Note: the PDK is modified. The flow below ran on ASAP7 with modified .lib files, in which the cells' delays, pin capacitances and power were randomly rescaled. The results are therefore not those of the original ASAP7. The other PDK files (.lef, .gds, wire RC) are unchanged.

## src/rtl/symbol_pkg.sv

```systemverilog
// Shared symbol definitions for the 2-bit line code, used by both the
// encoder and the decoder sides of the link.
package symbol_pkg;

    // Line symbol codes
    localparam logic [1:0] SYM_ILLEGAL = 2'd0;
    localparam logic [1:0] SYM_FILL    = 2'd1;
    localparam logic [1:0] SYM_ONE     = 2'd2;
    localparam logic [1:0] SYM_ZERO    = 2'd3;

    // Receiver sync state
    typedef enum logic {
        HUNT   = 1'b0,
        LOCKED = 1'b1
    } sym_state_t;

    // Map a data symbol to its bit value (only meaningful for SYM_ONE/SYM_ZERO)
    function automatic logic sym_to_bit(input logic [1:0] sym);
        return (sym == SYM_ONE);
    endfunction

endpackage

```

## src/rtl/symbol_decoder_if.sv

```systemverilog
// Handshake bundle for symbol_decoder: symbol input stream, decoded bit
// output stream and status/error outputs.
interface symbol_decoder_if;

    logic       in_valid;
    logic [1:0] in_sym;
    logic       in_ready;
    logic       out_valid;
    logic       out_bit;
    logic       out_ready;
    logic       locked;
    logic       err_pulse;
    logic [7:0] err_count;

    // Upstream/downstream environment side
    modport master (
        output in_valid, in_sym, out_ready,
        input  in_ready, out_valid, out_bit, locked, err_pulse, err_count
    );

    // Decoder side
    modport slave (
        input  in_valid, in_sym, out_ready,
        output in_ready, out_valid, out_bit, locked, err_pulse, err_count
    );

endinterface

```

## src/rtl/sym_fifo.sv

```systemverilog
// Small 1-bit-wide synchronous FIFO with wrapping pointers and an
// occupancy count. Head entry is presented combinationally on o_dout
// (forced to 0 while empty so the output is defined after reset).
module sym_fifo #(
    parameter  int DEPTH = 4,
    localparam int AW    = $clog2(DEPTH),
    localparam int CW    = $clog2(DEPTH) + 1
) (
    input  logic          i_clk,
    input  logic          i_rst_n,
    input  logic          i_push,
    input  logic          i_din,
    input  logic          i_pop,
    output logic          o_dout,
    output logic [CW-1:0] o_count,
    output logic          o_full,
    output logic          o_empty
);

    logic          r_mem [DEPTH];
    logic [AW-1:0] r_wr_ptr;
    logic [AW-1:0] r_rd_ptr;
    logic [CW-1:0] r_count;
    logic          w_push;
    logic          w_pop;

    assign o_full   = (r_count == CW'(DEPTH));
    assign o_empty  = (r_count == '0);
    assign o_count  = r_count;
    assign w_push   = i_push && !o_full;
    assign w_pop    = i_pop && !o_empty;
    assign o_dout   = o_empty ? 1'b0 : r_mem[r_rd_ptr];

    // Storage write; contents need no reset since count gates visibility
    always_ff @(posedge i_clk) begin
        if (w_push) begin
            r_mem[r_wr_ptr] <= i_din;
        end
    end

    // Pointer and occupancy tracking; power-of-two depth gives natural wrap
    always_ff @(posedge i_clk or negedge i_rst_n) begin
        if (!i_rst_n) begin
            r_wr_ptr <= '0;
            r_rd_ptr <= '0;
            r_count  <= '0;
        end else begin
            if (w_push) begin
                r_wr_ptr <= r_wr_ptr + 1'b1;
            end
            if (w_pop) begin
                r_rd_ptr <= r_rd_ptr + 1'b1;
            end
            case ({w_push, w_pop})
                2'b10:   r_count <= r_count + 1'b1;
                2'b01:   r_count <= r_count - 1'b1;
                default: r_count <= r_count;
            endcase
        end
    end

endmodule

```

## src/rtl/symbol_decoder.sv

```systemverilog
// Receive-side 2-bit symbol decoder: hunts for fill-symbol sync, maps data
// symbols to bits into an output FIFO, flags and counts illegal symbols.
// Optional feature macro: SYMBOL_DECODER_ERRCNT_EN enables the 8-bit
// saturating illegal-symbol counter (otherwise err_count reads 0).
module symbol_decoder
    import symbol_pkg::*;
#(
    parameter int DEPTH    = 4,
    parameter int SYNC_LEN = 3
) (
    input  logic            i_clk,
    input  logic            i_rst_n,
    symbol_decoder_if.slave bus
);

    localparam int         CW         = $clog2(DEPTH) + 1;
    localparam logic [3:0] SYNC_LEN_C = 4'(SYNC_LEN);

    sym_state_t    r_state;
    sym_state_t    w_state_next;
    logic [3:0]    r_sync_cnt;
    logic [3:0]    w_sync_next;
    logic          r_err_pulse;
    logic          w_accept;
    logic          w_push;
    logic          w_push_bit;
    logic          w_illegal;
    logic          w_fifo_full;
    logic          w_fifo_empty;
    logic [CW-1:0] w_fifo_count;

    // in_ready comes only from registered FIFO occupancy
    assign bus.in_ready  = !w_fifo_full;
    assign bus.out_valid = !w_fifo_empty;
    assign bus.locked    = (r_state == LOCKED);
    assign bus.err_pulse = r_err_pulse;
    assign w_accept      = bus.in_valid && !w_fifo_full;

    sym_fifo #(
        .DEPTH (DEPTH)
    ) u_fifo (
        .i_clk   (i_clk),
        .i_rst_n (i_rst_n),
        .i_push  (w_push),
        .i_din   (w_push_bit),
        .i_pop   (bus.out_ready),
        .o_dout  (bus.out_bit),
        .o_count (w_fifo_count),
        .o_full  (w_fifo_full),
        .o_empty (w_fifo_empty)
    );

    // State and sync counter registers
    always_ff @(posedge i_clk or negedge i_rst_n) begin
        if (!i_rst_n) begin
            r_state    <= HUNT;
            r_sync_cnt <= '0;
        end else begin
            r_state    <= w_state_next;
            r_sync_cnt <= w_sync_next;
        end
    end

    // Next-state, sync counting, push and illegal-symbol detection
    always_comb begin
        w_state_next = r_state;
        w_sync_next  = r_sync_cnt;
        w_push       = 1'b0;
        w_push_bit   = sym_to_bit(bus.in_sym);
        w_illegal    = 1'b0;
        if (w_accept) begin
            case (r_state)
                HUNT: begin
                    case (bus.in_sym)
                        SYM_FILL: begin
                            if (r_sync_cnt + 4'd1 == SYNC_LEN_C) begin
                                w_state_next = LOCKED;
                                w_sync_next  = '0;
                            end else begin
                                w_sync_next  = r_sync_cnt + 4'd1;
                            end
                        end
                        SYM_ONE, SYM_ZERO: begin
                            // data before lock is discarded
                            w_sync_next = '0;
                        end
                        default: begin
                            w_sync_next = '0;
                            w_illegal   = 1'b1;
                        end
                    endcase
                end
                LOCKED: begin
                    case (bus.in_sym)
                        SYM_ONE, SYM_ZERO: begin
                            w_push = 1'b1;
                        end
                        SYM_FILL: begin
                            // idle fill while locked carries no data
                        end
                        default: begin
                            w_illegal    = 1'b1;
                            w_state_next = HUNT;
                            w_sync_next  = '0;
                        end
                    endcase
                end
                default: begin
                    w_state_next = HUNT;
                    w_sync_next  = '0;
                end
            endcase
        end
    end

    // One-cycle registered error strobe per accepted illegal symbol
    always_ff @(posedge i_clk or negedge i_rst_n) begin
        if (!i_rst_n) begin
            r_err_pulse <= 1'b0;
        end else begin
            r_err_pulse <= w_illegal;
        end
    end

`ifdef SYMBOL_DECODER_ERRCNT_EN
    logic [7:0] r_err_count;

    // Saturating illegal-symbol counter
    always_ff @(posedge i_clk or negedge i_rst_n) begin
        if (!i_rst_n) begin
            r_err_count <= 8'd0;
        end else if (w_illegal && (r_err_count != 8'hFF)) begin
            r_err_count <= r_err_count + 8'd1;
        end
    end

    assign bus.err_count = r_err_count;
`else
    assign bus.err_count = 8'd0;
`endif

endmodule

```

## src/flat_wrapper.sv

```systemverilog
// flat-port wrapper written by rule: the top's interface ports become plain ports
module symbol_decoder_flat import symbol_pkg::*;
#(
    parameter int DEPTH    = 4,
    parameter int SYNC_LEN = 3
)
  (i_clk, i_rst_n, bus_in_valid, bus_in_sym, bus_out_ready, bus_in_ready, bus_out_valid, bus_out_bit, bus_locked, bus_err_pulse, bus_err_count);
  symbol_decoder_if bus_i ();
  input  logic i_clk;
  input  logic i_rst_n;
  input wire logic [$bits(bus_i.in_valid)-1:0] bus_in_valid;
  input wire logic [$bits(bus_i.in_sym)-1:0] bus_in_sym;
  input wire logic [$bits(bus_i.out_ready)-1:0] bus_out_ready;
  output wire logic [$bits(bus_i.in_ready)-1:0] bus_in_ready;
  output wire logic [$bits(bus_i.out_valid)-1:0] bus_out_valid;
  output wire logic [$bits(bus_i.out_bit)-1:0] bus_out_bit;
  output wire logic [$bits(bus_i.locked)-1:0] bus_locked;
  output wire logic [$bits(bus_i.err_pulse)-1:0] bus_err_pulse;
  output wire logic [$bits(bus_i.err_count)-1:0] bus_err_count;
  assign bus_i.in_valid = bus_in_valid;
  assign bus_i.in_sym = bus_in_sym;
  assign bus_i.out_ready = bus_out_ready;
  assign bus_in_ready = bus_i.in_ready;
  assign bus_out_valid = bus_i.out_valid;
  assign bus_out_bit = bus_i.out_bit;
  assign bus_locked = bus_i.locked;
  assign bus_err_pulse = bus_i.err_pulse;
  assign bus_err_count = bus_i.err_count;
  symbol_decoder #(.DEPTH(DEPTH), .SYNC_LEN(SYNC_LEN)) u_core (.i_clk(i_clk), .i_rst_n(i_rst_n), .bus(bus_i));
endmodule
```

## config.mk

```make
export PLATFORM = asap7
export DESIGN_NAME = symbol_decoder_flat
export DESIGN_NICKNAME = d
export VERILOG_FILES = /design/src/rtl/symbol_pkg.sv /design/src/rtl/symbol_decoder_if.sv /design/src/rtl/sym_fifo.sv /design/src/rtl/symbol_decoder.sv /design/src/flat_wrapper.sv
export SDC_FILE = /design/constraint.sdc
export NUM_CORES = 1
export LEC_CHECK = 0
export BC_NLDM_LIB_FILES = /design/modified/asap7sc7p5t_AO_RVT_FF_nldm_211120.lib /design/modified/asap7sc7p5t_INVBUF_RVT_FF_nldm_220122.lib /design/modified/asap7sc7p5t_OA_RVT_FF_nldm_211120.lib /design/modified/asap7sc7p5t_SIMPLE_RVT_FF_nldm_211120.lib /design/modified/asap7sc7p5t_SEQ_RVT_FF_nldm_220123.lib
export BUFFER_PORTS_ARGS = -buffer_cell BUFx2_ASAP7_75t_R
export CAP_MARGIN = 20
export CORE_ASPECT_RATIO = 0.7
export CORE_MARGIN = 1.2
export CORE_UTILIZATION = 55
export CORNER = BC
export DETAILED_ROUTE_END_ITERATION = 10
export GPL_TIMING_DRIVEN = 0
export PLACE_DENSITY = 0.81
export SYNTH_ARGS = -nofsm -noshare
export SYNTH_HDL_FRONTEND = slang
export SYNTH_HIERARCHICAL = 1
export SYNTH_MINIMUM_KEEP_SIZE = 0
export SYNTH_SLANG_ARGS = --single-unit
```

## constraint.sdc

```tcl
# times in ps, capacitances in fF
create_clock -name i_clk -period 220 [get_ports i_clk]
set_input_delay 22 -clock i_clk [delete_from_list [all_inputs] [get_ports i_clk]]
set_output_delay 22 -clock i_clk [all_outputs]
set_load 1 [all_outputs]
```

## asap7_excerpts/config.mk

```make
# Some lines of asap7/config.mk
# The design's config.mk overrides what is set with ?=.
export DONT_USE_CELLS          = *x1p*_ASAP7* *xp*_ASAP7*
export DONT_USE_CELLS          += SDF* ICG*
export MIN_ROUTING_LAYER       ?= M2
export MIN_CLK_ROUTING_LAYER   ?= M4
export MAX_ROUTING_LAYER       ?= M7
```

## asap7_excerpts/tech.lef

```lef
# Some lines of asap7/lef/asap7_tech_1x_201209.lef
LAYER M2
  TYPE ROUTING ;
  DIRECTION HORIZONTAL ;
  WIDTH 0.018 ;
  PITCH 0.045 0.036 ;
END M2
LAYER M3
  TYPE ROUTING ;
  DIRECTION VERTICAL ;
  PITCH 0.036 ;
  WIDTH 0.018 ;
END M3
LAYER M4
  TYPE ROUTING ;
  DIRECTION HORIZONTAL ;
  PITCH 0.048 ;
  WIDTH 0.024 ;
END M4
LAYER M5
  TYPE ROUTING ;
  DIRECTION VERTICAL ;
  PITCH 0.048 ;
  WIDTH 0.024 ;
END M5
LAYER M6
  TYPE ROUTING ;
  DIRECTION HORIZONTAL ;
  PITCH 0.064 ;
  WIDTH 0.032 ;
END M6
LAYER M7
  TYPE ROUTING ;
  DIRECTION VERTICAL ;
  PITCH 0.064 ;
  WIDTH 0.032 ;
  TYPE ROUTING ;
  DIRECTION VERTICAL ;
END M7
# Some lines of asap7/lef/asap7sc7p5t_28_R_1x_220121a.lef
SITE asap7sc7p5t
  CLASS CORE ;
  SIZE 0.054 BY 0.270 ;
END asap7sc7p5t
```

## asap7_excerpts/setRC.tcl

```tcl
# Some lines of asap7/setRC.tcl
# Resistance in kohm and capacitance in fF, per um of wire. Final timing uses extracted values instead.
set_layer_rc -layer M2 -resistance 4.62311E-02 -capacitance 1.84542E-01
set_layer_rc -layer M3 -resistance 3.63251E-02 -capacitance 1.53955E-01
set_layer_rc -layer M4 -resistance 2.03083E-02 -capacitance 1.89434E-01
set_layer_rc -layer M5 -resistance 1.93005E-02 -capacitance 1.71593E-01
set_layer_rc -layer M6 -resistance 1.18619E-02 -capacitance 1.76146E-01
set_layer_rc -layer M7 -resistance 1.25311E-02 -capacitance 1.47030E-01
set_wire_rc -signal -resistance 3.23151E-02 -capacitance 1.73323E-01
set_wire_rc -clock -resistance 5.13971E-02 -capacitance 1.44549E-01
```

## asap7_excerpts/modified/cells.lib

```liberty
/* Modified .lib (not the original ASAP7 values) */
/* Excerpt of the modified library that the flow read. Cells: for some kinds of gate, the type with
   the most instances after synthesis of the first run. Some cells of the worst setup path after
   layout of the first run are included. Some of that path's arcs have their delay table, with only
   the index points near the path's slews and loads. Where several tables fit an arc's edges, the
   slowest sets its delay; tables that set no delay on this path are left out. The other tables are
   samples, cut to their first index points. Units and nominal conditions, the same in each file,
   are given once. Other cells, attributes and tables are omitted. */
/* /design/modified/asap7sc7p5t_AO_RVT_FF_nldm_211120.lib (modified) */
library (asap7sc7p5t_AO_RVT_FF_nldm_211120) {
  delay_model : table_lookup;
  capacitive_load_unit (1,ff);
  leakage_power_unit : "1pW";
  time_unit : "1ps";
  voltage_unit : "1V";
  input_threshold_pct_fall : 50;
  input_threshold_pct_rise : 50;
  nom_voltage : 0.77;
  output_threshold_pct_fall : 50;
  output_threshold_pct_rise : 50;
  slew_lower_threshold_pct_fall : 10;
  slew_lower_threshold_pct_rise : 10;
  slew_upper_threshold_pct_fall : 90;
  slew_upper_threshold_pct_rise : 90;
  lu_table_template (delay_template_7x7_x1) {
    variable_1 : input_net_transition;
    variable_2 : total_output_net_capacitance;
  }
  cell (AO21x1_ASAP7_75t_R) {
    area : 0.08748;
    leakage_power () {
      value : 185.354;
    }
    pin (Y) {
      direction : output;
      function : "(A1 * A2) + (B)";
      timing () {
        related_pin : "A1";
        timing_sense : positive_unate;
        timing_type : combinational;
        cell_rise (delay_template_7x7_x1) {
          index_1 ("5, 10");
          index_2 ("0.72, 1.44");
          values ( \
            "9.72135, 11.5147", \
            "10.4135, 12.2098" \
          );
        }
      }
    }
    pin (A1) {
      direction : input;
      capacitance : 0.427806;
      rise_capacitance : 0.427806;
      fall_capacitance : 0.422002;
    }
    pin (A2) {
      direction : input;
      capacitance : 0.437579;
      rise_capacitance : 0.437579;
      fall_capacitance : 0.437461;
    }
    pin (B) {
      direction : input;
      capacitance : 0.437779;
      rise_capacitance : 0.432504;
      fall_capacitance : 0.437779;
    }
  }
}
/* /design/modified/asap7sc7p5t_INVBUF_RVT_FF_nldm_220122.lib (modified) */
library (asap7sc7p5t_INVBUF_RVT_FF_nldm_211120) {
  lu_table_template (delay_template_7x7_x1) {
    variable_1 : input_net_transition;
    variable_2 : total_output_net_capacitance;
  }
  power_lut_template (power_template_7x7_x1) {
    variable_1 : input_transition_time;
    variable_2 : total_output_net_capacitance;
  }
  cell (BUFx2_ASAP7_75t_R) {
    area : 0.0729;
    leakage_power () {
      value : 181.785;
    }
    pin (Y) {
      direction : output;
      function : "A";
      timing () {
        related_pin : "A";
        timing_sense : positive_unate;
        timing_type : combinational;
        cell_rise (delay_template_7x7_x1) {
          index_1 ("5, 10");
          index_2 ("1.44, 2.88, 5.76");
          values ( \
            "12.1913, 14.3885, 18.2846", \
            "13.6562, 15.8478, 19.7462" \
          );
        }
      }
    }
    pin (A) {
      direction : input;
      capacitance : 0.542419;
      rise_capacitance : 0.542419;
      fall_capacitance : 0.542104;
    }
  }
  cell (INVx1_ASAP7_75t_R) {
    area : 0.04374;
    leakage_power () {
      value : 58.383;
    }
    pin (Y) {
      direction : output;
      function : "!A";
      timing () {
        related_pin : "A";
        timing_sense : negative_unate;
        timing_type : combinational;
        cell_fall (delay_template_7x7_x1) {
          index_1 ("10, 20, 40");
          index_2 ("0.72, 1.44, 2.88");
          values ( \
            "4.37372, 5.87317, 8.41358", \
            "5.50664, 7.51855, 10.6256", \
            "6.91975, 9.63236, 13.8338" \
          );
        }
      }
      internal_power () {
        related_pin : "A";
        rise_power (power_template_7x7_x1) {
          index_1 ("5, 10");
          index_2 ("0.72, 1.44");
          values ( \
            "0.226365, 0.233135", \
            "0.217951, 0.222025" \
          );
        }
      }
    }
    pin (A) {
      direction : input;
      capacitance : 0.471764;
      rise_capacitance : 0.471738;
      fall_capacitance : 0.471764;
    }
  }
}
/* /design/modified/asap7sc7p5t_OA_RVT_FF_nldm_211120.lib (modified) */
library (asap7sc7p5t_OA_RVT_FF_nldm_211120) {
  lu_table_template (delay_template_7x7_x1) {
    variable_1 : input_net_transition;
    variable_2 : total_output_net_capacitance;
  }
  power_lut_template (power_template_7x7_x1) {
    variable_1 : input_transition_time;
    variable_2 : total_output_net_capacitance;
  }
  cell (OA211x2_ASAP7_75t_R) {
    area : 0.11664;
    leakage_power () {
      value : 147.226;
    }
    pin (Y) {
      direction : output;
      function : "(A1 * B * C) + (A2 * B * C)";
      timing () {
        related_pin : "B";
        timing_sense : positive_unate;
        timing_type : combinational;
        when : "(A1 * A2 * C)";
        cell_fall (delay_template_7x7_x1) {
          index_1 ("5, 10");
          index_2 ("1.44, 2.88");
          values ( \
            "20.9681, 23.3288", \
            "22.2667, 24.6247" \
          );
        }
      }
      internal_power () {
        related_pin : "C";
        when : "(!A1 * A2 * B)";
        rise_power (power_template_7x7_x1) {
          index_1 ("5, 10, 20");
          index_2 ("1.44, 2.88, 5.76");
          values ( \
            "0.316851, 0.325134, 0.337883", \
            "0.313913, 0.321915, 0.334774", \
            "0.310266, 0.317027, 0.32097" \
          );
        }
      }
    }
    pin (A1) {
      direction : input;
      capacitance : 0.535754;
      rise_capacitance : 0.531273;
      fall_capacitance : 0.535754;
    }
    pin (A2) {
      direction : input;
      capacitance : 0.564715;
      rise_capacitance : 0.564366;
      fall_capacitance : 0.564715;
    }
    pin (B) {
      direction : input;
      capacitance : 0.432647;
      rise_capacitance : 0.432647;
      fall_capacitance : 0.425988;
    }
    pin (C) {
      direction : input;
      capacitance : 0.442788;
      rise_capacitance : 0.442788;
      fall_capacitance : 0.434751;
    }
  }
}
/* /design/modified/asap7sc7p5t_SIMPLE_RVT_FF_nldm_211120.lib (modified) */
library (asap7sc7p5t_SIMPLE_RVT_FF_nldm_250407) {
  lu_table_template (delay_template_7x7) {
    variable_1 : input_net_transition;
    variable_2 : total_output_net_capacitance;
  }
  cell (AND3x1_ASAP7_75t_R) {
    area : 0.08748;
    cell_leakage_power : 96.7234;
    leakage_power () {
      value : 96.7234;
    }
    pin (Y) {
      direction : output;
      function : "(A * B * C)";
    }
    pin (A) {
      direction : input;
      capacitance : 0.476925;
      rise_capacitance : 0.476268;
      fall_capacitance : 0.476925;
    }
    pin (B) {
      direction : input;
      capacitance : 0.447086;
      rise_capacitance : 0.447086;
      fall_capacitance : 0.438931;
    }
    pin (C) {
      direction : input;
      capacitance : 0.471154;
      rise_capacitance : 0.471154;
      fall_capacitance : 0.462439;
    }
  }
  cell (AND4x2_ASAP7_75t_R) {
    area : 0.11664;
    pin (Y) {
      direction : output;
      function : "(A * B * C * D)";
      timing () {
        related_pin : "C";
        timing_sense : positive_unate;
        timing_type : combinational;
        cell_rise (delay_template_7x7) {
          index_1 ("5, 10");
          index_2 ("1.44, 2.88, 5.76");
          values ( \
            "24.1629, 27.2055, 32.1608", \
            "24.8899, 27.9326, 32.8842" \
          );
        }
      }
    }
    pin (A) {
      direction : input;
      capacitance : 0.479499;
      rise_capacitance : 0.478711;
      fall_capacitance : 0.479499;
    }
    pin (B) {
      direction : input;
      capacitance : 0.447959;
      rise_capacitance : 0.447959;
      fall_capacitance : 0.439983;
    }
    pin (C) {
      direction : input;
      capacitance : 0.446298;
      rise_capacitance : 0.446298;
      fall_capacitance : 0.438064;
    }
    pin (D) {
      direction : input;
      capacitance : 0.459242;
      rise_capacitance : 0.459242;
      fall_capacitance : 0.450316;
    }
  }
  cell (NAND2x1_ASAP7_75t_R) {
    area : 0.08748;
    cell_leakage_power : 170.873;
    leakage_power () {
      value : 170.873;
    }
    pin (Y) {
      direction : output;
      function : "(!A) + (!B)";
    }
    pin (A) {
      direction : input;
      capacitance : 1.0574;
      rise_capacitance : 1.0574;
      fall_capacitance : 1.0244;
    }
    pin (B) {
      direction : input;
      capacitance : 1.05894;
      rise_capacitance : 1.05736;
      fall_capacitance : 1.05894;
    }
  }
  cell (NAND2x2_ASAP7_75t_R) {
    area : 0.1458;
    pin (Y) {
      direction : output;
      function : "(!A) + (!B)";
      timing () {
        related_pin : "B";
        timing_sense : negative_unate;
        timing_type : combinational;
        cell_rise (delay_template_7x7) {
          index_1 ("10, 20, 40, 80");
          index_2 ("1.44, 2.88, 5.76");
          values ( \
            "6.81375, 8.63603, 12.0843", \
            "8.74646, 11.1497, 14.9795", \
            "11.5848, 14.7086, 19.7355", \
            "15.8296, 19.9505, 26.551" \
          );
        }
      }
    }
    pin (A) {
      direction : input;
      capacitance : 2.05711;
      rise_capacitance : 2.05711;
      fall_capacitance : 1.99547;
    }
    pin (B) {
      direction : input;
      capacitance : 2.17732;
      rise_capacitance : 2.17359;
      fall_capacitance : 2.17732;
    }
  }
  cell (NOR2x1_ASAP7_75t_R) {
    area : 0.08748;
    cell_leakage_power : 99.5442;
    leakage_power () {
      value : 99.5442;
    }
    pin (Y) {
      direction : output;
      function : "(!A * !B)";
      timing () {
        related_pin : "B";
        timing_sense : negative_unate;
        timing_type : combinational;
        cell_fall (delay_template_7x7) {
          index_1 ("10, 20");
          index_2 ("2.88, 5.76, 11.52");
          values ( \
            "7.17014, 11.0465, 18.6858", \
            "8.89787, 12.8314, 20.4982" \
          );
        }
      }
    }
    pin (A) {
      direction : input;
      capacitance : 0.969602;
      rise_capacitance : 0.936948;
      fall_capacitance : 0.969602;
    }
    pin (B) {
      direction : input;
      capacitance : 0.982729;
      rise_capacitance : 0.982729;
      fall_capacitance : 0.980985;
    }
  }
  cell (OR3x1_ASAP7_75t_R) {
    area : 0.08748;
    cell_leakage_power : 152.894;
    leakage_power () {
      value : 152.894;
    }
    pin (Y) {
      direction : output;
      function : "(A) + (B) + (C)";
      timing () {
        related_pin : "C";
        timing_sense : positive_unate;
        timing_type : combinational;
        cell_fall (delay_template_7x7) {
          index_1 ("10, 20");
          index_2 ("0.72, 1.44, 2.88");
          values ( \
            "19.8072, 22.2707, 26.3585", \
            "21.4418, 23.8939, 27.9837" \
          );
        }
      }
    }
    pin (A) {
      direction : input;
      capacitance : 0.666769;
      rise_capacitance : 0.666769;
      fall_capacitance : 0.665516;
    }
    pin (B) {
      direction : input;
      capacitance : 0.625451;
      rise_capacitance : 0.613489;
      fall_capacitance : 0.625451;
    }
    pin (C) {
      direction : input;
      capacitance : 0.659193;
      rise_capacitance : 0.645826;
      fall_capacitance : 0.659193;
    }
  }
  cell (TIEHIx1_ASAP7_75t_R) {
    area : 0.04374;
    cell_leakage_power : 1.86807;
    leakage_power () {
      value : 1.86807;
    }
    pin (H) {
      direction : output;
      function : "1";
    }
  }
  cell (XNOR2x1_ASAP7_75t_R) {
    area : 0.17496;
    cell_leakage_power : 337.697;
    leakage_power () {
      value : 337.697;
    }
    pin (Y) {
      direction : output;
      function : "(A * B) + (!A * !B)";
      timing () {
        related_pin : "A";
        timing_sense : non_unate;
        timing_type : combinational;
        cell_rise (delay_template_7x7) {
          index_1 ("5, 10");
          index_2 ("0.72, 1.44");
          values ( \
            "7.04273, 8.92457", \
            "8.53247, 10.3788" \
          );
        }
      }
    }
    pin (A) {
      direction : input;
      capacitance : 1.39541;
      rise_capacitance : 1.35836;
      fall_capacitance : 1.39541;
    }
    pin (B) {
      direction : input;
      capacitance : 1.41037;
      rise_capacitance : 1.39851;
      fall_capacitance : 1.41037;
    }
  }
}
/* /design/modified/asap7sc7p5t_SEQ_RVT_FF_nldm_220123.lib (modified) */
library (asap7sc7p5t_SEQ_RVT_FF_nldm_220123) {
  lu_table_template (delay_template_7x7) {
    variable_1 : input_net_transition;
    variable_2 : total_output_net_capacitance;
  }
  power_lut_template (passive_power_template_7x1) {
    variable_1 : input_transition_time;
  }
  cell (DFFASRHQNx1_ASAP7_75t_R) {
    area : 0.37908;
    leakage_power () {
      value : 282.193;
    }
    pin (QN) {
      direction : output;
      function : "IQN";
      timing () {
        related_pin : "CLK";
        timing_sense : non_unate;
        timing_type : rising_edge;
        cell_fall (delay_template_7x7) {
          index_1 ("10, 20");
          index_2 ("2.88, 5.76, 11.52");
          values ( \
            "42.9821, 51.5532, 65.3795", \
            "45.4782, 54.0497, 67.8736" \
          );
        }
      }
    }
    pin (CLK) {
      direction : input;
      capacitance : 0.49812;
      rise_capacitance : 0.49812;
      fall_capacitance : 0.497928;
      internal_power () {
        when : "(!D * !RESETN * !SETN * !QN)";
        rise_power (passive_power_template_7x1) {
          index_1 ("5, 10, 20");
          values ( \
            "0.57534, 0.567015, 0.558952" \
          );
        }
      }
    }
    pin (D) {
      direction : input;
      capacitance : 0.617195;
      rise_capacitance : 0.617195;
      fall_capacitance : 0.614306;
    }
    pin (RESETN) {
      direction : input;
      capacitance : 0.79488;
      rise_capacitance : 0.79488;
      fall_capacitance : 0.7923;
    }
    pin (SETN) {
      direction : input;
      capacitance : 1.15282;
      rise_capacitance : 1.15049;
      fall_capacitance : 1.15282;
    }
    ff (IQN,IQNN) {
      clear : "!SETN";
      clocked_on : "CLK";
      next_state : "!D";
      preset : "!RESETN";
    }
  }
}
```

Results with the modified .lib:
Yosys cells after proc, flatten, opt, wreduce, memory -nomap -nowiden
Memory sizes are Yosys's and may differ from the RTL's.
Index checks and enable logic that the tools add are counted.

cells by class
  reductions and logical operators = 10
  mux-type cells = 17
  bitwise gates (word level) = 1
  eq/ne operators = 8
  $add $sub $neg = 5

operators by type and width
  kind                   count
  $mux W4                3
  $mux W1                11
  $pmux W4 S2            1
  $eq A2 B2 Y1 const B   3
  $pmux W3 S2            1
  $add A2 B1 Y2 const B  2
  $add A4 B1 Y4 const B  1
  $eq A2 B1 Y1 const B   2
  $eq A4 B2 Y1 const B   1
  $add A3 B1 Y3 const B  1
  $eq A3 B3 Y1 const B   1
  $logic_and A1 B1 Y1    3
  $logic_not A3 Y1       1
  $reduce_or A3 Y1       1
  $sub A3 B1 Y3 const B  1
  $logic_not A1 Y1       2
  $ne A2 B2 Y1 const B   1
  $pmux W1 S2            1
  $reduce_and A2 Y1      1
  $reduce_bool A2 Y1     1
  $reduce_or A2 Y1       1
  $not A1 Y1             1

word-level totals
  input port bits = 6
  memories = 1
  RAM bits = 4
  flip-flop bits (word level) = 13

memory list
  memory               words  bits a word  read ports  clocked after memory_dff  wr ports  RTL line        text
  u_core.u_fifo.r_mem  4      1            1           0                         1         sym_fifo.sv:20  logic r_mem [DEPTH];

Depth between registers and ports, before layout
Gate-level depths: netlist of the first run.

  depth after elaboration = 8
  mapped depth = 9

Hierarchy
Netlist of the first run, hierarchy kept.

by module, submodules not included
  module          area an instance (um2)  seq. area each (um2)  cells an instance  instances
  sym_fifo        9.360                   3.820                 70                 1
  symbol_decoder  6.211                   2.274                 53                 1

Worst setup path before layout of the first run
Ideal clock, no wire load.

  path type = register to register
  from = reg u_core.u_fifo.r_count[0], in the netlist u_core/u_fifo/o_count[0]
  to = reg u_core.u_fifo.r_count[2], in the netlist u_core/u_fifo/o_count[2]
  clock period less this slack = 176.8 ps
  setup slack = 43.2 ps
  required time = 215.1 ps
  data arrival time = 171.9 ps
  cell stages (with the launch flop) = 10
  buffers on the path = 1
  cell sequence = DFFASRHQNx1 > BUFx6f > NAND2x2 > NOR2x1 > INVx4 > AND4x2 > INVx1 > OR3x1 > OR3x1 > OA211x2

on the way
  cells in the longest elaborated chain, start to end = 7

ends and longest elaborated chain
  item                                                      RTL line              text
  start, declared                                           sym_fifo.sv:23        logic [CW-1:0] r_count;
  start signal, assigned                                    sym_fifo.sv:55        2'b10: r_count <= r_count + 1'b1;
  start signal, assigned                                    sym_fifo.sv:56        2'b01: r_count <= r_count - 1'b1;
  start signal, assigned                                    sym_fifo.sv:57        default: r_count <= r_count;
  $eq A3 B3 Y1 *                                            sym_fifo.sv:27        assign o_full = (r_count == CW'(DEPTH));
  via u_core.w_fifo_full                                    symbol_decoder.sv:28  logic w_fifo_full;
  $logic_not A1 Y1 *                                        --
  via bus_in_ready                                          flat_wrapper.sv:14    output wire logic [$bits(bus_i.in_ready)-1:0] bus_in_ready;
  $logic_and A1 B1 Y1 *                                     symbol_decoder.sv:37  assign w_accept = bus.in_valid && !w_fifo_full;
  $mux W1 *                                                 symbol_decoder.sv:71  if (w_accept) begin
  via u_core.w_push                                         symbol_decoder.sv:25  logic w_push;
  $logic_and A1 B1 Y1 *                                     sym_fifo.sv:30        assign w_push = i_push && !o_full;
  $eq A2 B1 Y1 / $eq A2 B2 Y1 (equally long branches)       sym_fifo.sv:54        case ({w_push, w_pop})
  $pmux W3 S2 / $reduce_bool A2 Y1 (equally long branches)  --

The timed path passes the listed nets; every way through them passes the cells marked *.
A chain may end at the register's enable or synchronous reset.

Worst setup path after layout of the first run
  from = reg u_core.u_fifo.r_count[1], in the netlist u_core/u_fifo/o_count[1]
  to = reg u_core.u_fifo.r_count[2], in the netlist u_core/u_fifo/o_count[2]

on the way
  cells in the longest elaborated chain, start to end = 7

ends and longest elaborated chain
  item                                                      RTL line
  $eq A3 B3 Y1 *                                            sym_fifo.sv:27
  via u_core.w_fifo_full                                    symbol_decoder.sv:28
  $logic_not A1 Y1 *                                        symbol_decoder.sv:37
  $logic_and A1 B1 Y1 *                                     symbol_decoder.sv:37
  $mux W1 *                                                 symbol_decoder.sv:71
  via u_core.w_push                                         symbol_decoder.sv:25
  $logic_and A1 B1 Y1 *                                     sym_fifo.sv:30
  $eq A2 B1 Y1 / $eq A2 B2 Y1 (equally long branches)       sym_fifo.sv:54
  $pmux W3 S2 / $reduce_bool A2 Y1 (equally long branches)  --

Marks and branches as above.

The excerpt's cells in the synthesized netlist of the first run
instances and area
  library cell                   count  area (um2)
  INVx1                          19     0.831
  DFFASRHQNx1                    13     4.928
  NAND2x1                        9      0.787
  NOR2x1                         9      0.787
  OA211x2                        8      0.933
  AND3x1                         8      0.700
  BUFx2                          8      0.583
  OR3x1                          6      0.525
  AO21x1                         5      0.437
  XNOR2x1                        2      0.350
  TIEHIx1                        2      0.087
  NAND2x2                        1      0.146
  AND4x2                         1      0.117
  types not in the excerpt (21)  32     4.359
  all cells                      123    15.571

Worst setup path after layout of the first run, arc by arc
With extracted wires. A load is pins plus wire; the timer also models wire resistance, so a delay can differ from the table's value at that load.

launch
  path type = register to register
  clock arrival at the launching flip-flop = 29.7 ps

arc by arc
  library cell  pins     transitions  wire delay to the input (ps)  slew at the input (ps)  fanout  load capacitance (fF)  arc delay (ps)  output arrival (ps)
  DFFASRHQNx1   CLK->QN  rise->fall   0.0                           18.8                    6       5.54                   52.6            82.2
  NAND2x2       B->Y     fall->rise   1.1                           36.9                    4       3.42                   14.9            98.3
  NOR2x1        B->Y     rise->fall   0.4                           17.7                    5       5.44                   11.8            110.5
  INVx4         A->Y     fall->rise   0.4                           18.9                    3       1.64                   5.1             115.9
  AND4x2        C->Y     rise->rise   0.1                           5.6                     6       4.13                   29.2            145.2
  INVx1         A->Y     rise->fall   0.5                           19.7                    2       1.72                   8.0             153.8
  OR3x1         C->Y     fall->fall   0.1                           10.0                    3       2.60                   25.4            179.3
  OR3x1         C->Y     fall->fall   0.3                           17.5                    1       0.51                   20.3            199.9
  OA211x2       B->Y     fall->fall   0.0                           7.6                     1       0.69                   20.4            220.4

end of the path
  data arrival time = 220.4 ps
  required time = 248.5 ps
  setup slack = 28.1 ps

Results with the modified .lib:
==> results of run 1 <==
==> cells by family after synthesis <==
family,count (synthesis),share of synthesized area (%)
AOI/OAI and AO/OA,22,15.6
xor gates and xnor gates,5,5.43
buffers and inverters,33,13.4
DFF,17,39.1
other,3,0.843
and+or+nand+nor,43,25.6
==> Yosys cell counts <==
| cell | n | area share, % |
|---|---|---|
| OR4x1 | 1 | 0.66 |
| XOR2x1 | 1 | 1.1 |
| INVx2 | 1 | 0.37 |
| DFFHQNx1 | 4 | 7.5 |
| OA21x2 | 4 | 2.6 |
| OR2x2 | 3 | 1.7 |
| XOR2x2 | 1 | 1.0 |
| NOR2x1 | 9 | 5.1 |
| AOI21x1 | 1 | 0.75 |
| OA22x2 | 1 | 0.94 |
| AO21x1 | 5 | 2.8 |
| OA211x2 | 8 | 6.0 |
| AND3x1 | 8 | 4.5 |
| BUFx6f | 3 | 2.8 |
| AND2x2 | 1 | 0.56 |
| OR3x2 | 1 | 0.66 |
| INVx4 | 1 | 0.56 |
| XNOR2x2 | 1 | 1.0 |
| OR3x4 | 1 | 0.84 |
| NAND2x1 | 9 | 5.1 |
| NAND2x2 | 1 | 0.94 |
| AND5x1 | 1 | 0.75 |
| TIELOx1 | 1 | 0.28 |
| TIEHIx1 | 2 | 0.56 |
| XNOR2x1 | 2 | 2.2 |
| OAI22x1 | 2 | 1.9 |
| AND4x2 | 1 | 0.75 |
| OR3x1 | 6 | 3.4 |
| BUFx3 | 1 | 0.56 |
| AO21x2 | 1 | 0.66 |
| BUFx2 | 8 | 3.7 |
| INVx1 | 19 | 5.3 |
| DFFASRHQNx1 | 13 | 32 |
| OR5x1 | 1 | 0.75 |
==> area by class of cell <==
class                      instances  area [um^2]  share of cell area [%]
tap                               30        0.875                    4.75
multi-input combinational         70         7.26                    39.4
timing repair buffer              12        0.875                    4.75
clock buffer                       4        0.321                    1.74
buffer                            12         1.11                    6.01
tie                               21        0.919                    4.98
sequential                        17         6.09                    33.1
inverter                          21        0.977                    5.30
==> per-layer routing <==
metal	global-route usage [%]	vias to the layer above	wire length, um
M6	0	0	0
M2	12.1	576	104
M3	10.6	55	127
M1	-	434	-
M4	3.58	10	27
M5	1.12	0	4
M7	0	-	0
==> worst paths after layout <==
kind | end | cells after the start
max in group asynchronous | u_core/u_fifo/r_rd_ptr[0]$_DFFE_PN0P_ | 2
setup / recovery | u_core/u_fifo/o_count[2]$_DFFE_PN0P_ | 8
hold reg to reg | u_core/u_fifo/r_mem[2]$_DFFE_PP_ | 2
setup reg to reg | u_core/u_fifo/o_count[2]$_DFFE_PN0P_ | 8
min in group i_clk | u_core/bus.err_pulse$_DFF_PN0_ | 3
hold / removal | u_core/u_fifo/r_wr_ptr[0]$_DFFE_PN0P_ | 2
==> flip-flops by register name, indices dropped and copies added, names as in the netlist <==
register	cells
u_core/r_sync_cnt	4
u_core/u_fifo/r_wr_ptr	2
u_core/bus.locked	1
u_core/u_fifo/r_rd_ptr	2
u_core/u_fifo/o_count	3
u_core/bus.err_pulse	1
u_core/u_fifo/r_mem	4
==> stage by stage <==
stage	total power, mW	utilization, %
6_report	0.637	72.6
5_1_grt	0.654	72.6
4_1_cts	0.638	72.6
3_5_place_dp	0.559	70.8
3_3_place_gp	0.555	70.8
2_1_floorplan	0.521	-
==> report_power, final <==
group	total (mW)	switching, mW	internal (mW)
Combinational	0.255	0.0860	0.169
Clock	0.0833	0.0351	0.0482
Sequential	0.298	0.0335	0.265
Total	0.637	0.155	0.482
==> worst max-delay path, delay by kind of cell, from the launching register on <==
family	cells	cell delay, ps
and+or+nand+nor	5	102
DFF	1	53
AOI/OAI and AO/OA	1	20
buffers and inverters	2	13
==> what timing repair did <==
action,in CTS,in global routing
hold buffers,2,0
hold endpoints to repair,14,0
setup buffers,0,0
==> results_dict.tcl, run 1 <==
set metrics [dict create \
    status "finished clean" \
    slew_headroom_pct 87.5 \
    vias_per_cell 5.75 \
    io_pins 19 \
    slew_viol_final 0 \
    wl_um 263 \
    clock_latency_ps 31 \
    crit_start "u_core/u_fifo/o_count[1]$_DFFE_PN0P_" \
    power.density_nw_per_um2 34600 \
    tns_ps 0 \
    initial_utilization_pct 61.4 \
    dieArea_um2 60.0 \
    grt_usage_pct 5.58 \
    cp_cell_sequence "NAND2x2 -> NOR2x1 -> INVx4 -> AND4x2 -> INVx1 -> OR3x1 -> OR3x1 -> OA211x2" \
    fmax_mhz 5210 \
    drt_iter0_drc 7 \
    pre_cts_slack_ps 31.7 \
    synth_warnings 34 \
    syn-cell-area_um2 15.6 \
    dp_cells 181 \
    gr-total-overflow 0 \
    cts.clk_slew.worst_paths_ps 21 \
    drive_gt1_share_pct 34.4 \
    reg2reg_slack_ps 28 \
    io_buffer_count 10 \
    rows 15 \
    slowest_delay_ps 53 \
    place_area_um2 18.0 \
    fin_crit_sh_pct 87.2 \
    place_hpwl_um 215 \
    crit_type "reg -> reg" \
    firstDrtPassIters 3 \
    hold_viol_final 0 \
    drv_cap 0 \
    grt_pass1_vias 1015 \
    place_congestion 0.509 \
    postRouteAntennaNets 0 \
    cts_tree "built" \
    htree_levels 1 \
    n_fill_cell 133 \
    rsz0062_at_grt "false" \
    stdcell_area_um2 18.4 \
    grt_pass1_wl_um 438 \
    die_w_um 8.76 \
    diodes 0 \
    crit_fanout 6 \
    yosysSeqAreaShare_pct 39.1 \
    drt-wirelength-per-cell_um 1.41 \
    drc 0 \
    holdWs_ps 3.89 \
    p_leak_nw 19.3 \
    peakVddDrop_uv 6700 \
    core_um2 25.4 \
    startpoint_type "flip-flop" \
    cp-end-kind "flip-flop" \
    syn_to_final_growth_pct 18.4 \
    cp_data_required_time_ps 249 \
    final_cell_mix "BUFx2 (23), INVx1 (19), DFFASRHQNx1 (13), TIEHIx1 (13)" \
    crit_path_top_delay_cell "DFFASRHQNx1" \
    layout_commonest_cell "BUFx2" \
    min_path_type "in -> async" \
    die_h_um 6.85 \
    cp.arrival_ps 220 \
    synth-seq-cells 17 \
    avgSynthCellArea_um2 0.127 \
    clockRootBuffer "BUFx2" \
    setup_viol 0 \
    clock_path_buffers 2 \
    cts_sinks 17 \
    vias 1075 \
    path_common_cell "OR3x1" \
    period_minus_slack_ps 192 \
    finalClockSkew_ps 2.57 \
    numCtsBuffers 3 \
    grt_max_degree 14 \
    fin_nets 164 \
    r2r_start "u_core/u_fifo/o_count[1]$_DFFE_PN0P_" \
    cts.repair.resized 0 \
    ys_types 34 \
    worst_slack_ps 28.1 \
    worstMarginPinSlew_ps 39.9 \
    postSynthCellCount 123 \
    fin_cells 187 \
]
No activity file was read; power rests on OpenSTA's default activity.
==> inputs of run 2 (changes only) <==
--- a/config.mk
+++ b/config.mk
@@ -5,6 +5,7 @@
 export SDC_FILE = /design/constraint.sdc
 export NUM_CORES = 1
 export LEC_CHECK = 0
+export ABC_AREA = 1
 export BC_NLDM_LIB_FILES = /design/modified/asap7sc7p5t_AO_RVT_FF_nldm_211120.lib /design/modified/asap7sc7p5t_INVBUF_RVT_FF_nldm_220122.lib /design/modified/asap7sc7p5t_OA_RVT_FF_nldm_211120.lib /design/modified/asap7sc7p5t_SIMPLE_RVT_FF_nldm_211120.lib /design/modified/asap7sc7p5t_SEQ_RVT_FF_nldm_220123.lib
 export BUFFER_PORTS_ARGS = -buffer_cell BUFx2_ASAP7_75t_R
 export CAP_MARGIN = 20
@@ -14,7 +15,7 @@
 export CORNER = BC
 export DETAILED_ROUTE_END_ITERATION = 10
 export GPL_TIMING_DRIVEN = 0
-export PLACE_DENSITY = 0.81
+export PLACE_DENSITY = 0.8
 export SYNTH_ARGS = -nofsm -noshare
 export SYNTH_HDL_FRONTEND = slang
 export SYNTH_HIERARCHICAL = 1
==> constraint.sdc (replaced) <==
# times in ps, capacitances in fF
create_clock -name i_clk -period 235 [get_ports i_clk]
set_input_delay 23.5 -clock i_clk [delete_from_list [all_inputs] [get_ports i_clk]]
set_output_delay 23.5 -clock i_clk [all_outputs]
set_load 1 [all_outputs]
Results with the modified .lib:
==> run 2 against run 1 <==
Compared with the run above: via count grew 5.0%; hold slack better by 2.7 ps; non-clock buffer count fell by 5; worst setup slack gained 44 ps; register-to-register slack improved by 44 ps; maximum frequency is 18% higher; synthesized area increased by 17%.
==> results_dict.tcl, run 2 <==
set metrics [dict create \
    status "finished clean" \
    numCtsBuffers 3 \
    fmax_mhz 6140 \
    clockRootBuffer "BUFx2" \
    initial_utilization_pct 58.1 \
    gr-total-overflow 0 \
    final_util_pct 67.4 \
    postSynthCellCount 158 \
    diodes 0 \
    ys.flop_type "DFFASRHQNx1" \
    yosysTopAreaCellShare_pct 27.1 \
    drt_iter0_drc 13 \
    stdcell_area_um2 21.1 \
    fin_crit_sh_pct 69.3 \
    firstDrtPassIters 2 \
    register_area_um2 6.09 \
    r2r_cells 10 \
    crit_fanout 6 \
    wl_m2_um 109 \
    clock_path_buffers 2 \
    grt_pass1_vias 1117 \
    place_hpwl_um 222 \
    htree_levels 1 \
    finalClockSkew_ps 2.19 \
    io_buffer_count 10 \
    r2r_start "u_core/u_fifo/o_count[0]$_DFFE_PN0P_" \
    wl_um 259 \
    tns_ps 0 \
    die_w_um 9.27 \
    clock_latency_ps 30 \
    synth_warnings 34 \
    synth-xor-area-share_pct 3.69 \
    wl_m4_um 14 \
    cts.clk_slew.worst_paths_ps 19 \
    period_minus_slack_ps 163 \
    setup_viol 0 \
    synthSimpleGateAreaFrac_pct 38.2 \
    rsz0062_at_grt "false" \
    cts_sinks 17 \
    grt_usage_pct 5.23 \
    synth_common_cells "NOR2x1 (47), INVx1 (32), DFFASRHQNx1 (13), AOI21x1 (10), INVx2 (10)" \
    syn_to_final_growth_pct 16.0 \
    synth.area.top_cells "DFFASRHQNx1 (27%), NOR2x1 (23%), INVx1 (7.7%), DFFHQNx1 (6.4%), AOI21x1 (6.4%)" \
    fin_cells 225 \
    die_h_um 7.21 \
    postRouteAntennaNets 0 \
    yosys.area.top_type "DFFASRHQNx1" \
    async_flop_share_pct 76.5 \
    wl_m3_um 124 \
    power.density_nw_per_um2 33900 \
    cp.arrival_ps 183 \
    worstMarginPinSlew_ps 42.5 \
    place_congestion 0.522 \
    multi_input_area_um2 9.13 \
    vias_per_cell 5.02 \
    io_pins 19 \
    slew_headroom_pct 86.7 \
    synth-seq-cells 17 \
    reg2reg_slack_ps 72 \
    grt_pass1_wl_um 456 \
    fin_nets 198 \
    dieArea_um2 66.8 \
    min_path_type "in -> async" \
    drt-wirelength-per-cell_um 1.15 \
    rows 17 \
    drv_cap 0 \
    place_area_um2 20.7 \
    cts_setup_buffers 0 \
    final_cell_mix "NOR2x1 (47), INVx1 (32), BUFx2 (22)" \
    vias 1129 \
    drc 0 \
    avgSynthCellArea_um2 0.115 \
    yosysSeqAreaShare_pct 33.6 \
    startpoint_type "flip-flop" \
    ys_types 24 \
    synth_fa_ha_area_share_pct 0 \
    synth_comb_area_leader "simple AND/OR/NAND/NOR gates" \
    grt_max_degree 14 \
    core_um2 31.2 \
    cp_data_required_time_ps 256 \
    n_fill_cell 184 \
    cts.repair.resized 0 \
    hold_viol_final 0 \
    crit_type "reg -> reg" \
    yosysMostFrequentCell "NOR2x1" \
    cp-end-kind "flip-flop" \
    synth_compound_area_share_pct 8.35 \
    drive_gt1_share_pct 26.2 \
    p_leak_nw 20.5 \
    dp_cells 220 \
    syn-cell-area_um2 18.2 \
    layout_commonest_cell "NOR2x1" \
    slew_viol_final 0 \
    r2r-end "u_core/u_fifo/o_count[1]$_DFFE_PN0P_" \
    peakVddDrop_uv 8020 \
    cts_tree "built" \
]
run 2: cell types whose count changed after synthesis, moves of 6 or more:
cell,before,now
NOR2x2,0,6
OR3x1,6,0
NOR2x1,9,47
AND3x1,8,1
NOR3x1,0,6
NAND2x1,9,2
INVx2,1,10
OA211x2,8,2
INVx1,19,32
AOI21x1,1,10
run 2: power breakdown:
group          leakage, nW  switching [mW]  internal [mW]  total, mW
Combinational         17.0           0.144          0.162      0.306
Sequential            3.08          0.0503          0.280      0.330
Clock                0.432          0.0325         0.0451     0.0777
run 2: layout make-up:
class                      instances  area share, %
multi-input combinational         85           43.4
tie                               21           4.36
clock buffer                       4           1.52
timing repair buffer              11           3.81
sequential                        17           28.9
tap                               34           4.71
buffer                             8           2.77
inverter                          45           10.5
run 2: what timing repair did:
item	CTS	global route
setup endpoints to repair	0	0
hold buffers	1	0
hold endpoints to repair	13	0
run 2: worst max-delay path by stage:
stage,from,endpoint,cells after the start
floorplan,u_core/u_fifo/o_count[0]$_DFFE_PN0P_,u_core/u_fifo/o_count[1]$_DFFE_PN0P_,10
global placement,u_core/u_fifo/o_count[0]$_DFFE_PN0P_,u_core/u_fifo/r_mem[3]$_DFFE_PP_,10
detailed placement,u_core/u_fifo/o_count[0]$_DFFE_PN0P_,u_core/u_fifo/r_mem[3]$_DFFE_PP_,10
CTS,u_core/u_fifo/o_count[0]$_DFFE_PN0P_,u_core/u_fifo/o_count[0]$_DFFE_PN0P_,10
global route,u_core/u_fifo/o_count[0]$_DFFE_PN0P_,u_core/u_fifo/o_count[0]$_DFFE_PN0P_,10
finish,u_core/u_fifo/o_count[0]$_DFFE_PN0P_,u_core/u_fifo/o_count[1]$_DFFE_PN0P_,10
run 2: logic make-up after synthesis:
group,Yosys count
xor gates and xnor gates,4
AOI/OAI and AO/OA,13
and+or+nand+nor,68
buffers and inverters,53
DFF,17
other,3
run 2: critical path: stages (launching register included):
cell         delay (ps)
DFFASRHQNx1          52
NAND2x2              18
NOR2x1                9
NOR2x2                7
AND3x1               19
OAI21x1              16
NOR2x1                9
NOR2x1                7
INVx2                 5
NOR2x1                4
NOR2x1                4
run 2: metal layers:
metal | part of all wire, % | track usage, % | vias to the layer above
M1 | - | - | 484
M2 | 42 | 10.9 | 599
M3 | 48 | 11.1 | 35
M4 | 5.4 | 1.99 | 11
M5 | 4.2 | 1.39 | 0
M6 | 0 | 0 | 0
M7 | 0 | 0 | -
run 2: through the flow:
step	worst slack (ps)	power, mW	hold slack, ps
after CTS	72.5	0.717	6.20
after global routing	64.7	0.739	6.21
after floorplan	85.1	0.595	8.46
after detailed placement	73.1	0.642	29.6
final	72.2	0.714	6.58
after global placement	75.2	0.637	29.7
